[src/rtl/vr16_pkg.sv]
// vr16_pkg: shared sizes and index constants for the vr16 GPR writeback path.
package vr16_pkg;
    localparam int DATA_W = 16;
    localparam int NREGS  = 4;
    localparam int REG_AW = 2;
    localparam logic [REG_AW-1:0] REG_A = 2'd0;
    localparam logic [REG_AW-1:0] REG_B = 2'd1;
    localparam logic [REG_AW-1:0] REG_C = 2'd2;
    localparam logic [REG_AW-1:0] REG_D = 2'd3;
    localparam int WB_ALU  = 0;
    localparam int WB_LOAD = 1;
    localparam int WB_IMM  = 2;
endpackage

[src/rtl/gpr_write_arbiter_if.sv]
// gpr_wb_if: writeback requests, reservations and the GPR write port.
interface gpr_wb_if #(
    parameter int NREQ   = 3,
    parameter int DATA_W = vr16_pkg::DATA_W,
    parameter int NREGS  = vr16_pkg::NREGS,
    parameter int REG_AW = vr16_pkg::REG_AW
);
    logic [NREQ-1:0]        req_valid;
    logic [NREQ*REG_AW-1:0] req_reg;
    logic [NREQ*DATA_W-1:0] req_data;
    logic [NREQ-1:0]        req_ready;
    logic                   rsv_valid;
    logic [REG_AW-1:0]      rsv_reg;
    logic                   rsv_ready;
    logic [NREGS-1:0]       busy;
    logic                   write_enable;
    logic [REG_AW-1:0]      select_reg;
    logic [DATA_W-1:0]      gpr_data;
    modport master (
        output req_valid, req_reg, req_data, rsv_valid, rsv_reg,
        input  req_ready, rsv_ready, busy, write_enable, select_reg, gpr_data
    );
    modport slave (
        input  req_valid, req_reg, req_data, rsv_valid, rsv_reg,
        output req_ready, rsv_ready, busy, write_enable, select_reg, gpr_data
    );
endinterface

[src/rtl/gpr_write_arbiter_pick.sv]
// gpr_wb_pick: one-hot picker; the first valid index at or after pointer wins.
module gpr_wb_pick #(
    parameter int N  = 3,
    parameter int IW = 2
) (
    input  logic [N-1:0]  valid,
    input  logic [IW-1:0] pointer,
    output logic [N-1:0]  grant,
    output logic [IW-1:0] index
);
    always_comb begin
        int j;
        j = 0;
        grant = '0;
        index = '0;
        // walk from lowest to highest priority so the last hit is the winner
        for (int k = N - 1; k >= 0; k--) begin
            j = (int'(pointer) + k) % N;
            if (valid[j]) begin
                grant    = '0;
                grant[j] = 1'b1;
                index    = IW'(j);
            end
        end
    end
endmodule

[src/rtl/gpr_write_arbiter.sv]
// gpr_write_arbiter: shares the GPR write port among writeback requesters and keeps a busy scoreboard.
// Define GPR_ARB_RR_EN for round-robin arbitration; otherwise the lowest valid index wins.
module gpr_write_arbiter #(
    parameter int NREQ   = 3,
    parameter int DATA_W = vr16_pkg::DATA_W,
    parameter int NREGS  = vr16_pkg::NREGS,
    parameter int REG_AW = vr16_pkg::REG_AW
) (
    input logic     clk,
    input logic     reset,
    gpr_wb_if.slave bus
);
    localparam int IW = (NREQ > 1) ? $clog2(NREQ) : 1;
    logic [NREQ-1:0]   grant;
    logic [IW-1:0]     ptr;
    logic [IW-1:0]     idx;
    logic              we;
    logic [REG_AW-1:0] sel;
    logic [DATA_W-1:0] data;
    logic [NREGS-1:0]  busy;
    logic [NREGS-1:0]  set_mask;
    logic [NREGS-1:0]  clr_mask;
    gpr_wb_pick #(.N(NREQ), .IW(IW)) u_pick (
        .valid  (bus.req_valid),
        .pointer(ptr),
        .grant  (grant),
        .index  (idx)
    );
`ifdef GPR_ARB_RR_EN
    always_ff @(posedge clk or posedge reset) begin
        if (reset) ptr <= '0;
        else if (|grant) ptr <= (int'(idx) == NREQ - 1) ? '0 : idx + 1'b1;
    end
`else
    assign ptr = '0;
`endif
    assign bus.req_ready = reset ? '0 : grant;
    assign bus.rsv_ready = ~reset & ~busy[bus.rsv_reg];
    // the clear lands on the same edge gp_registers captures the write
    always_comb begin
        set_mask = (bus.rsv_valid && bus.rsv_ready) ? NREGS'(1) << bus.rsv_reg : '0;
        clr_mask = we ? NREGS'(1) << sel : '0;
    end
    always_ff @(posedge clk or posedge reset) begin
        if (reset) begin
            we   <= 1'b0;
            sel  <= '0;
            data <= '0;
            busy <= '0;
        end else begin
            we   <= |grant;
            busy <= (busy & ~clr_mask) | set_mask;
            if (|grant) begin
                sel  <= bus.req_reg[idx*REG_AW +: REG_AW];
                data <= bus.req_data[idx*DATA_W +: DATA_W];
            end
        end
    end
    assign bus.write_enable = we;
    assign bus.select_reg   = sel;
    assign bus.gpr_data     = data;
    assign bus.busy         = busy;
endmodule

[src/flat_wrapper.sv]
// flat-port wrapper written by rule: the top's interface ports become plain ports
module gpr_write_arbiter_flat 
#(
    parameter int NREQ   = 3,
    parameter int DATA_W = vr16_pkg::DATA_W,
    parameter int NREGS  = vr16_pkg::NREGS,
    parameter int REG_AW = vr16_pkg::REG_AW
)
  (clk, reset, bus_req_valid, bus_req_reg, bus_req_data, bus_rsv_valid, bus_rsv_reg, bus_req_ready, bus_rsv_ready, bus_busy, bus_write_enable, bus_select_reg, bus_gpr_data);
  gpr_wb_if #(.NREQ(NREQ), .DATA_W(DATA_W), .NREGS(NREGS), .REG_AW(REG_AW)) bus_i ();
  input logic clk;
  input logic reset;
  input wire logic [$bits(bus_i.req_valid)-1:0] bus_req_valid;
  input wire logic [$bits(bus_i.req_reg)-1:0] bus_req_reg;
  input wire logic [$bits(bus_i.req_data)-1:0] bus_req_data;
  input wire logic [$bits(bus_i.rsv_valid)-1:0] bus_rsv_valid;
  input wire logic [$bits(bus_i.rsv_reg)-1:0] bus_rsv_reg;
  output wire logic [$bits(bus_i.req_ready)-1:0] bus_req_ready;
  output wire logic [$bits(bus_i.rsv_ready)-1:0] bus_rsv_ready;
  output wire logic [$bits(bus_i.busy)-1:0] bus_busy;
  output wire logic [$bits(bus_i.write_enable)-1:0] bus_write_enable;
  output wire logic [$bits(bus_i.select_reg)-1:0] bus_select_reg;
  output wire logic [$bits(bus_i.gpr_data)-1:0] bus_gpr_data;
  assign bus_i.req_valid = bus_req_valid;
  assign bus_i.req_reg = bus_req_reg;
  assign bus_i.req_data = bus_req_data;
  assign bus_i.rsv_valid = bus_rsv_valid;
  assign bus_i.rsv_reg = bus_rsv_reg;
  assign bus_req_ready = bus_i.req_ready;
  assign bus_rsv_ready = bus_i.rsv_ready;
  assign bus_busy = bus_i.busy;
  assign bus_write_enable = bus_i.write_enable;
  assign bus_select_reg = bus_i.select_reg;
  assign bus_gpr_data = bus_i.gpr_data;
  gpr_write_arbiter #(.NREQ(NREQ), .DATA_W(DATA_W), .NREGS(NREGS), .REG_AW(REG_AW)) u_core (.clk(clk), .reset(reset), .bus(bus_i));
endmodule
[config.mk]
export PLATFORM = asap7
export DESIGN_NAME = gpr_write_arbiter_flat
export DESIGN_NICKNAME = d
export VERILOG_FILES = /design/src/rtl/vr16_pkg.sv /design/src/rtl/gpr_write_arbiter_if.sv /design/src/rtl/gpr_write_arbiter_pick.sv /design/src/rtl/gpr_write_arbiter.sv /design/src/flat_wrapper.sv
export SDC_FILE = /design/constraint.sdc
export NUM_CORES = 1
export LEC_CHECK = 0
export BUFFER_PORTS_ARGS = -buffer_cell BUFx2_ASAP7_75t_R
export CORE_ASPECT_RATIO = 1.2
export CORE_MARGIN = 1.2
export CORE_UTILIZATION = 51
export CORNER = TC
export DETAILED_ROUTE_END_ITERATION = 7
export PLACE_DENSITY = 0.87
export SLEW_MARGIN = 20
export SYNTH_ARGS = -nofsm -noshare
export SYNTH_HDL_FRONTEND = slang
export SYNTH_HIERARCHICAL = 1
export SYNTH_MINIMUM_KEEP_SIZE = 0
export SYNTH_SLANG_ARGS = --single-unit
[constraint.sdc]
# times in ps, capacitances in fF
create_clock -name clk -period 439 [get_ports clk]
set_clock_uncertainty 20 [all_clocks]
set_input_delay 43.9 -clock clk [delete_from_list [all_inputs] [get_ports clk]]
set_output_delay 43.9 -clock clk [all_outputs]
set_load 2 [all_outputs]
==> run_results.csv, run 1 <==
group,metric,value,unit
synthesis,avgSynthCellArea,0.132,µm²
sta,final-hold-violation-count,0,
worst_setup_path,crit_path_max_fanout,3,
clock_tree,cts_root_buf,"BUFx2",
pwr,p_per_area,6240,nW/µm²
floorplan,floorplan.die_area,81.9,µm²
synthesis,synth-seq-cells,23,
clock_tree,cts_resized,0,
layout,nFillCells,262,
route,drc,0,
floorplan,std_cell_rows,26,
route,drt-initial-drc-count,35,
synthesis,yosysWarnings,34,
placed_design,io_buffers,88,
synthesis,synth.distinct_cells,26,
floorplan,start_util,0.535,
global_route,first_global_vias,2037,
synthesis,synth_top_area_frac,0.387,
clock_tree,cts_max_level,1,
clock_tree,cts_setup_buffers,0,
route,wl_m4,63,µm
route,routedWlPerCell,1.52,µm
worst_setup_path,worstPathRequired,375,ps
worst_setup_path,cp-end-kind,"primary output",
clock_tree,cts-buffers-inserted,3,
clock_tree,cts_buffer_depth,2,
placed_design,hpwl,452,µm
global_route,grt_max_degree,21,
route,ant_nets,0,
layout,antenna_cells,0,
sta,slew_viol_final,0,
global_route,grt_use_total,0.0756,
pwr,ir_worst_vdd,1480,µV
synthesis,synthCells,171,
floorplan,die-width,8.46,µm
clock_tree,cts.sinks,23,
floorplan,die_height,9.68,µm
pwr,power.leakage,21.0,nW
sta,slew_headroom,0.541,
run_status,outcome,"complete, no violations",
route,post_drt_via_cell_ratio,5.80,
worst_setup_path,cp.arrival,234,ps
synthesis,netlist_area,22.5,µm²
sta,timing.final.crit_share,0.678,
layout,largest_register_ff_count,16,
synthesis,yosysTopAreaCell,"DFFASRHQNx1",
route,drtPass1Iterations,4,
clock_tree,holdBufCountCts,0,
worst_setup_path,cp-start-kind,"flop",
clock_tree,cts_tree,"built",
floorplan,num_io_pins,89,
synthesis,seq_area_frac_synth,0.387,
sta,min_period,297,ps
layout,drive_gt1_frac,0.530,
route,wl_m2,136,µm
sta,grt_setup_unrepaired,"false",
sta,worst_pin_slew,147,ps
sta,setup_violations,0,
floorplan,core,42.1,µm²
sta,fmax,3360,MHz
pwr,p_total,194,µW
layout,area_growth,38.0,%
sta,setup-tns-final,0,ps
layout,num-nets-final,346,
job,cap_violations,0,
route,vias,1943,
placed_design,place_congestion,0.506,
placed_design,dp.cells,331,
synthesis,synth.area.top_cells,"DFFASRHQNx1 (39%), AO21x1 (9.3%), OA21x2 (9.1%)",
worst_setup_path,crit_type,"reg2out",
global_route,grt_pass1_wl,790,µm
route,wl,508,µm
layout,stdcell_count,335,
hold_path,hp-class,"in2async",
global_route,grt.overflow.total,0,
clock_tree,clk_latency,48,ps
route,route.m3.wl,246,µm
clock_tree,clkTransAtPathRegs,37,ps
[layout make-up]
cell class                      instances  area [µm²]  area share
Multi-Input combinational cell        103        11.0       0.354
Tie cell                               30        1.31      0.0422
Timing Repair Buffer                   90        6.65       0.214
Inverter                               33        1.57      0.0507
Clock buffer                            4       0.292     0.00939
Tap cell                               52        1.52      0.0488
Sequential cell                        23        8.72       0.281
[final timing paths]
check                      cells past startpoint                      from                      end  slack [ps]
min in group clk                               3          bus_req_data[46]  u_core/bus.gpr_data[14]           9
hold reg to reg                                2    u_core/bus.gpr_data[5]   u_core/bus.gpr_data[5]          49
hold / removal                                 2                     reset       u_core/bus.busy[3]           2
max in group asynchronous                      3                     reset   u_core/bus.gpr_data[4]         315
setup / recovery                               5        u_core/bus.busy[3]            bus_rsv_ready         142
setup reg to reg                               3  u_core/bus.select_reg[1]       u_core/bus.busy[1]         267
[metal layers]
metal,up-vias,track usage,part of all wire
M7,-,0,0
M6,0,0,0
M5,0,0.0530,0.12
M4,55,0.0357,0.12
M3,130,0.163,0.48
M2,967,0.119,0.27
M1,791,-,-
[cell usage in the layout, fill, tap and decap left out, drive strengths merged]
| cell type | count |
|---|---|
| BUF | 94 |
| INV | 33 |
| AO21 | 24 |
| DFFASRHQN | 23 |
| TIEHI | 23 |
| AND2 | 23 |
| OA21 | 20 |
| AO221 | 18 |
| TIELO | 7 |
| OR3 | 5 |
| AND5 | 4 |
| AND3 | 3 |
| AND4 | 2 |
| NOR3 | 1 |
| AOI221 | 1 |
| AOI211 | 1 |
| AO22 | 1 |
[synth_stat cells]
library cell  instances
AO221x2               8
BUFx3                 1
DFFASRHQNx1          23
AO22x2                1
BUFx4f                1
BUFx12f               1
INVx1                29
AND4x1                2
AO21x1               24
AND2x4                1
BUFx6f                2
INVx2                 2
INVx6                 1
TIELOx1               1
OA21x2               20
AND3x1                3
AND5x1                4
OR3x1                 5
BUFx2                 5
AO221x1              10
INVx3                 1
NOR3x1                1
TIEHIx1               1
AND2x2               22
AOI221x1              1
AOI211x1              1
[worst max-delay path, stage by stage (launching register included)]
cell and delay, ps:
DFFASRHQNx1 70, AND2x2 27, AO21x1 21, AND3x1 17, OR3x1 27, BUFx2 22
[kinds of logic (layout without fill, tap and decap cells)]
group           count (synthesis)  in the layout  share of synthesized area
simple gates                   38             38                      0.160
flops                          23             23                      0.387
buf+inv                        43            127                      0.120
compound gates                 65             65                      0.329
other cells                     2             30                    0.00389
[stage by stage]
step,cell area [µm²],hold WS [ps],util,setup WS (ps)
2_1_floorplan,23.7,48.3,-,166
3_3_place_gp,30.8,52.5,0.731,125
3_5_place_dp,30.8,52.3,0.731,121
4_1_cts,31.1,4.74,0.738,142
5_1_grt,31.1,5.47,0.738,131
6_report,31.1,2.47,0.738,142
[where the power goes]
group	leakage, nW	switching, mW	internal, mW
clock network	0.273	0.0178	0.00933
registers	4.08	0.00633	0.0703
logic	16.7	0.0428	0.0473
(Power assumes the default switching activity.)
==> run 2: changes to the inputs <==
--- a/config.mk
+++ b/config.mk
@@ -5,13 +5,14 @@
 export SDC_FILE = /design/constraint.sdc
 export NUM_CORES = 1
 export LEC_CHECK = 0
+export ABC_AREA = 1
 export BUFFER_PORTS_ARGS = -buffer_cell BUFx2_ASAP7_75t_R
 export CORE_ASPECT_RATIO = 1.2
 export CORE_MARGIN = 1.2
-export CORE_UTILIZATION = 51
+export CORE_UTILIZATION = 50
 export CORNER = TC
 export DETAILED_ROUTE_END_ITERATION = 7
-export PLACE_DENSITY = 0.87
+export PLACE_DENSITY = 0.82
 export SLEW_MARGIN = 20
 export SYNTH_ARGS = -nofsm -noshare
 export SYNTH_HDL_FRONTEND = slang
==> constraint.sdc (replaced) <==
# times in ps, capacitances in fF
create_clock -name clk -period 280 [get_ports clk]
set_clock_uncertainty 20 [all_clocks]
set_input_delay 28 -clock clk [delete_from_list [all_inputs] [get_ports clk]]
set_output_delay 28 -clock clk [all_outputs]
set_load 2 [all_outputs]
==> run 2 against run 1 <==
  * Core utilization is 7.0 points higher
  * Sequential power grew 99%
  * Sequential share of layout area decreased by 7.3 points
  * Register-to-register slack worse by 200 ps
  * Synthesized area is 20% higher
  * Highest routed layer unchanged
  * Critical endpoint unchanged
  * Via count up 39%
  * Setup slack got worse by 120 ps
  * Critical path type unchanged
  * Largest power group unchanged
  * Sequential cell count unchanged
  * Non-clock buffer count grew 88
==> run_results.csv, run 2 <==
group,metric,value,unit
run_status,outcome,"complete, no violations",
synthesis,synth.area.top_cells,"DFFASRHQNx1 (32%), OA21x2 (14%), OAI21x1 (11%)",
clock_tree,cts_max_level,1,
route,ant_nets,0,
route,drc,0,
synthesis,synth_top_area_frac,0.323,
synthesis,synth_fa_ha_area_frac,0,
route,drtPass1Iterations,2,
route,post_drt_via_cell_ratio,5.81,
sta,timing.final.crit_share,0.913,
sta,fmax,3910,MHz
floorplan,std_cell_rows,29,
layout,layout_common_cells,"BUFx2 (172), INVx1 (44), OA21x2 (36)",
synthesis,netlist_area,27.0,µm²
route,wl,708,µm
sta,min_period,256,ps
global_route,grt_pass1_wl,1.16,mm
pwr,p_per_area,11700,nW/µm²
synthesis,synth_most_common_cell,"INVx1",
layout,largest_register_ff_count,16,
global_route,grt.overflow.total,0,
synthesis,synth_common_cells,"INVx1 (45), OA21x2 (36), OAI21x1 (26)",
clock_tree,cts_root_buf,"BUFx2",
route,drt-initial-drc-count,66,
sta,setup_violations,0,
worst_setup_path,r2r_end,"u_core/bus.busy[1]",
floorplan,num_io_pins,89,
floorplan,die_height,10.4,µm
clock_tree,cts_tree,"built",
worst_setup_path,regToRegSetupSlack,71,ps
worst_setup_path,cp_top_family,"flip-flops",
layout,nFillCells,227,
worst_setup_path,slowest_stage,"DFFASRHQNx1",
worst_setup_path,cp-end-kind,"primary output",
worst_setup_path,worstRegToRegCells,7,
synthesis,avgSynthCellArea,0.128,µm²
synthesis,synthCells,211,
route,routedWlPerCell,1.52,µm
worst_setup_path,crit_type,"reg2out",
sta,grt_setup_unrepaired,"false",
route,vias,2700,
pwr,clockPowerShare,0.115,
clock_tree,cts_buffer_depth,2,
layout,drive_gt1_frac,0.602,
pwr,power.leakage,31.0,nW
sta,setup_ws,24.3,ps
sta,worst_pin_slew,68.7,ps
hold_path,hp-class,"in2reg",
worst_setup_path,critical_path_buf_inv_count,2,
floorplan,die-width,9.11,µm
synthesis,synthArstFlopShare,1.00,
floorplan,floorplan.die_area,95.1,µm²
clock_tree,cts_resized,0,
worst_setup_path,cp.arrival,208,ps
worst_setup_path,worst-path-stages,5,
clock_tree,cts-buffers-inserted,3,
global_route,grt_max_degree,21,
clock_tree,cts.sinks,23,
sta,slew_viol_final,0,
sta,setup-tns-final,0,ps
worst_setup_path,cp-start-kind,"flop",
synthesis,seq_area_frac_synth,0.323,
pwr,switching_share,0.395,
layout,num-nets-final,470,
worst_setup_path,crit_path_max_fanout,2,
clock_tree,holdBufCountCts,81,
synthesis,synth_xor_area_frac,0.00648,
synthesis,synth-seq-cells,23,
worst_setup_path,worstReg2RegStart,"u_core/bus.busy[3]",
floorplan,core,52.0,µm²
sta,slew_headroom,0.785,
sta,final-hold-violation-count,0,
synthesis,synth.distinct_cells,27,
global_route,first_global_vias,2721,
clock_tree,clkTransAtPathRegs,41,ps
worst_setup_path,cp-endpoint,"bus_rsv_ready",
synthesis,synth_flop_cell,"DFFASRHQNx1",
job,cap_violations,0,
worst_setup_path,path_cells,"INVx2 -> NAND2x1 -> NAND2x2 -> NOR2x2 -> BUFx2",
synthesis,yosysWarnings,34,
worst_setup_path,cp-startpoint,"u_core/bus.busy[3]",
floorplan,start_util,0.519,
placed_design,hpwl,514,µm
placed_design,io_buffers,88,
placed_design,place_congestion,0.557,
pwr,ir_worst_vdd,3130,µV
pwr,p_int,296,µW
global_route,grt_use_total,0.0940,
pwr,share_comb_of_total_power,0.574,
worst_setup_path,worstPathRequired,232,ps
synthesis,synthSimpleGateAreaFrac,0.143,
layout,area_growth,55.8,%
synthesis,synth-compound-area-share,0.367,
pwr,p_sw,193,µW
layout,antenna_cells,0,
synthesis,synth_comb_area_leader,"compound AO/OA/AOI/OAI gates",
clock_tree,cts_setup_buffers,0,
layout,mostFrequentLayoutCell,"BUFx2",
placed_design,post-place-ws,1.19,ps
synthesis,yosysTopAreaCell,"DFFASRHQNx1",
clock_tree,clk_latency,49,ps
pwr,p_seq_frac,0.311,
worst_setup_path,cpPeakStageDelay,72,ps
[run 2: cell types whose count changed in the layout (fill, tap and decap cells not counted), moves of 10 or more]
cell,delta
AO221x1,-10
OAI21x1,+26
AO21x1,-20
AOI22x1,+18
INVx1,+15
AND2x2,-19
OA21x2,+16
BUFx2,+80
[run 2: kinds of logic after synthesis]
logic type / count (synthesis)
AOI/OAI and AO/OA: 86
xor gates and xnor gates: 1
buffers and inverters: 66
DFF: 23
other: 2
and+or+nand+nor: 33
[run 2: through the flow]
step	total power [mW]	cell area [µm²]	util	std cells	hold WS (ps)
after floorplan	0.327	28.1	-	236	15.5
after global placement	0.384	35.7	0.687	380	25.6
after CTS	0.487	42.0	0.808	465	2.77
final	0.490	42.0	0.808	465	4.21
after detailed placement	0.387	35.7	0.687	380	25.5
after global routing	0.508	42.0	0.808	465	1.97
[run 2: power by group through the flow]
stage | Clock [mW] | Combinational (mW) | Sequential [mW]
floorplan | 0 | 0.175 | 0.152
global placement | 0 | 0.230 | 0.155
detailed placement | 0 | 0.233 | 0.155
CTS | 0.0568 | 0.278 | 0.152
global route | 0.0596 | 0.295 | 0.154
finish | 0.0563 | 0.281 | 0.153
[run 2: how the worst min path moves through the flow]
stage	start	endpoint	slack, ps	cells past startpoint
after floorplan	bus_req_data[16]	u_core/bus.gpr_data[0]	15	2
after global placement	reset	u_core/bus.gpr_data[12]	26	2
after detailed placement	reset	u_core/bus.gpr_data[12]	25	2
after CTS	bus_req_data[33]	u_core/bus.gpr_data[1]	3	5
after global routing	bus_req_data[37]	u_core/bus.gpr_data[5]	2	5
final	bus_req_data[34]	u_core/bus.gpr_data[2]	4	5
[run 2: tightest hold or removal path: stages]
cell     delay (ps)
BUFx2            15
INVx1             7
OA21x2           20
AOI22x1           8
BUFx2            18
[run 2: final cells by class]
class | instances | area, µm² | area share
Clock buffer | 4 | 0.423 | 0.0101
Inverter | 55 | 2.73 | 0.0649
Multi-Input combinational cell | 120 | 14.0 | 0.332
Sequential cell | 23 | 8.72 | 0.207
Tap cell | 58 | 1.69 | 0.0402
Tie cell | 27 | 1.18 | 0.0281
Timing Repair Buffer | 178 | 13.3 | 0.317
[run 2: routing by layer]
layer  global-route usage  up-vias  routed length [µm]
M1                      -     1040                   -
M2                  0.171     1390                 198
M3                  0.203      207                 362
M4                 0.0298       63                  86
M5                 0.0526        0                  60
M6                      0        0                   0
M7                      0        -                   0
==> run 3: changes to the inputs <==
--- a/config.mk
+++ b/config.mk
@@ -9,10 +9,11 @@
 export BUFFER_PORTS_ARGS = -buffer_cell BUFx2_ASAP7_75t_R
 export CORE_ASPECT_RATIO = 1.2
 export CORE_MARGIN = 1.2
-export CORE_UTILIZATION = 50
+export CORE_UTILIZATION = 45
 export CORNER = TC
+export CTS_BUF_LIST = BUFx8_ASAP7_75t_R
 export DETAILED_ROUTE_END_ITERATION = 7
-export PLACE_DENSITY = 0.82
+export PLACE_DENSITY = 0.76
 export SLEW_MARGIN = 20
 export SYNTH_ARGS = -nofsm -noshare
 export SYNTH_HDL_FRONTEND = slang
==> run 3 against run 2 <==
  * The flow now finishes with violations (negative hold slack)
  * Die area rose by 8.3%
  * Clock power rose by 23%
  * Combinational power fell by 8.2%
  * Sequential share of layout area rose by 1.5 points
  * Final cell count fell by 8.6%
  * Critical path depth rose by 6
  * Fmax rose by 2.0%
==> run_results.csv, run 3 (synthesis results as in run 2) <==
group,metric,value,unit
pwr,p_int,293,µW
worst_setup_path,worstReg2RegStart,"u_core/bus.busy[3]",
layout,num-nets-final,428,
route,ant_nets,0,
floorplan,num_io_pins,89,
sta,min_period,251,ps
pwr,p_total,481,µW
worst_setup_path,cp-end-kind,"flop",
run_status,failed_checks,"negative hold slack",
pwr,p_seq_frac,0.319,
clock_tree,cts_tree,"built",
layout,final_util,0.691,
sta,worst_pin_slew,72.2,ps
global_route,grt_busiest_layer,"M3",
route,route.m3.wl,314,µm
clock_tree,cts_resized,0,
route,drtPass1Iterations,4,
pwr,ir_worst_vdd,3220,µV
worst_setup_path,worstPathRequired,290,ps
route,vias,2384,
layout,stdcell_count,425,
worst_setup_path,r2r_end,"u_core/bus.busy[0]",
global_route,grt.overflow.total,0,
clock_tree,holdBufCountCts,38,
sta,timing.final.crit_share,0.895,
route,post_drt_via_cell_ratio,5.61,
layout,layout_common_cells,"BUFx2 (126), INVx1 (44), OA21x2 (36)",
global_route,gr-usage-m4,0.0208,
pwr,switching_share,0.390,
route,wl_m2,210,µm
worst_setup_path,regToRegSetupSlack,92,ps
pwr,clockPowerShare,0.145,
floorplan,die_height,10.9,µm
sta,setup-tns-final,0,ps
pwr,p_sw,188,µW
clock_tree,cts_root_buf,"BUFx8",
worst_setup_path,cp.arrival,260,ps
clock_tree,cts.sinks,23,
floorplan,floorplan.die_area,103,µm²
worst_setup_path,cp-start-kind,"input port",
job,cap_violations,0,
route,drc,0,
sta,slew_headroom,0.774,
placed_design,dp.cells,383,
global_route,grt_pass1_wl,1.09,mm
worst_setup_path,cp-startpoint,"bus_req_valid[0]",
layout,area_growth,45.5,%
hold_path,hp-class,"in2reg",
worst_setup_path,crit_type,"in2reg",
sta,final-hold-violation-count,2,
placed_design,place_congestion,0.539,
placed_design,hpwl,522,µm
placed_design,place_area,35.9,µm²
sta,setup_violations,0,
sta,grt_setup_unrepaired,"false",
clock_tree,cts_buffer_depth,2,
layout,drive_gt1_frac,0.556,
clock_tree,clkTransAtPathRegs,17,ps
route,wl,651,µm
global_route,grtUsagem2,0.154,
route,routedWlPerCell,1.53,µm
placed_design,io_buffers,88,
global_route,use_m3,0.172,
global_route,grt_use_total,0.0813,
sta,slew_viol_final,0,
clock_tree,cts_max_level,1,
floorplan,core,56.9,µm²
route,drt-initial-drc-count,27,
clock_tree,cts-buffers-inserted,3,
placed_design,post-place-ws,-5.69,ps
clock_tree,clk_latency,45,ps
floorplan,std_cell_rows,30,
sta,fmax,3990,MHz
pwr,p_per_area,12200,nW/µm²
sta,setup_ws,29.3,ps
global_route,grt_max_degree,20,
floorplan,start_util,0.475,
pwr,power.leakage,28.4,nW
layout,largest_register_ff_count,16,
global_route,first_global_vias,2575,
worst_setup_path,crit_path_max_fanout,18,
layout,fin_area,39.3,µm²
sta,hold_slack,-0.976,ps
clock_tree,cts_setup_buffers,0,
worst_setup_path,worstRegToRegCells,6,
layout,mostFrequentLayoutCell,"BUFx2",
worst_setup_path,cp-endpoint,"u_core/bus.gpr_data[6]",
floorplan,die-width,9.47,µm
layout,antenna_cells,0,
pwr,share_comb_of_total_power,0.537,
route,wl_m4,65,µm
run_status,outcome,"finished, violations left",
-- run 3: area by class of cell --
| class | instances | area [µm²] |
|---|---|---|
| inverters | 55 | 2.73 |
| clock buffers | 3 | 0.525 |
| fillers | 354 | 17.6 |
| multi-input cells | 120 | 14.0 |
| repair buffers | 136 | 10.4 |
| flip-flops and latches | 23 | 8.72 |
| well taps | 60 | 1.75 |
| clock inverters | 1 | 0.0583 |
| tie cells | 27 | 1.18 |
-- run 3: worst min-delay path by stage --
stage	startpoint	depth (start not counted)	slack (ps)	end
after detailed placement	reset	2	26	u_core/bus.gpr_data[13]
after global routing	bus_req_data[44]	4	0.4	u_core/bus.gpr_data[12]
final	bus_req_data[44]	4	-1	u_core/bus.gpr_data[12]
after floorplan	bus_req_data[16]	2	15	u_core/bus.gpr_data[0]
after CTS	bus_req_data[44]	4	0.3	u_core/bus.gpr_data[12]
after global placement	reset	2	26	u_core/bus.gpr_data[13]
-- run 3: metal layers --
layer | up-vias | share of wire
M7 | - | 0
M6 | 0 | 0
M5 | 0 | 0.094
M4 | 53 | 0.10
M3 | 157 | 0.48
M2 | 1219 | 0.32
M1 | 955 | -
-- run 3: worst max-delay path: stages --
cell	delay, ps
BUFx2	16
INVx2	9
OAI21x1	21
OR2x2	29
OAI21x1	15
BUFx6f	29
INVx11	10
NAND2x2	26
OA21x2	36
AOI22x1	14
BUFx2	21
-- run 3: power by group through the flow --
| stage | registers (mW) | clock network, mW | logic [mW] |
|---|---|---|---|
| 2_1_floorplan | 0.152 | 0 | 0.175 |
| 3_3_place_gp | 0.155 | 0 | 0.232 |
| 3_5_place_dp | 0.155 | 0 | 0.235 |
| 4_1_cts | 0.153 | 0.0690 | 0.258 |
| 5_1_grt | 0.155 | 0.0723 | 0.272 |
| 6_report | 0.153 | 0.0695 | 0.258 |
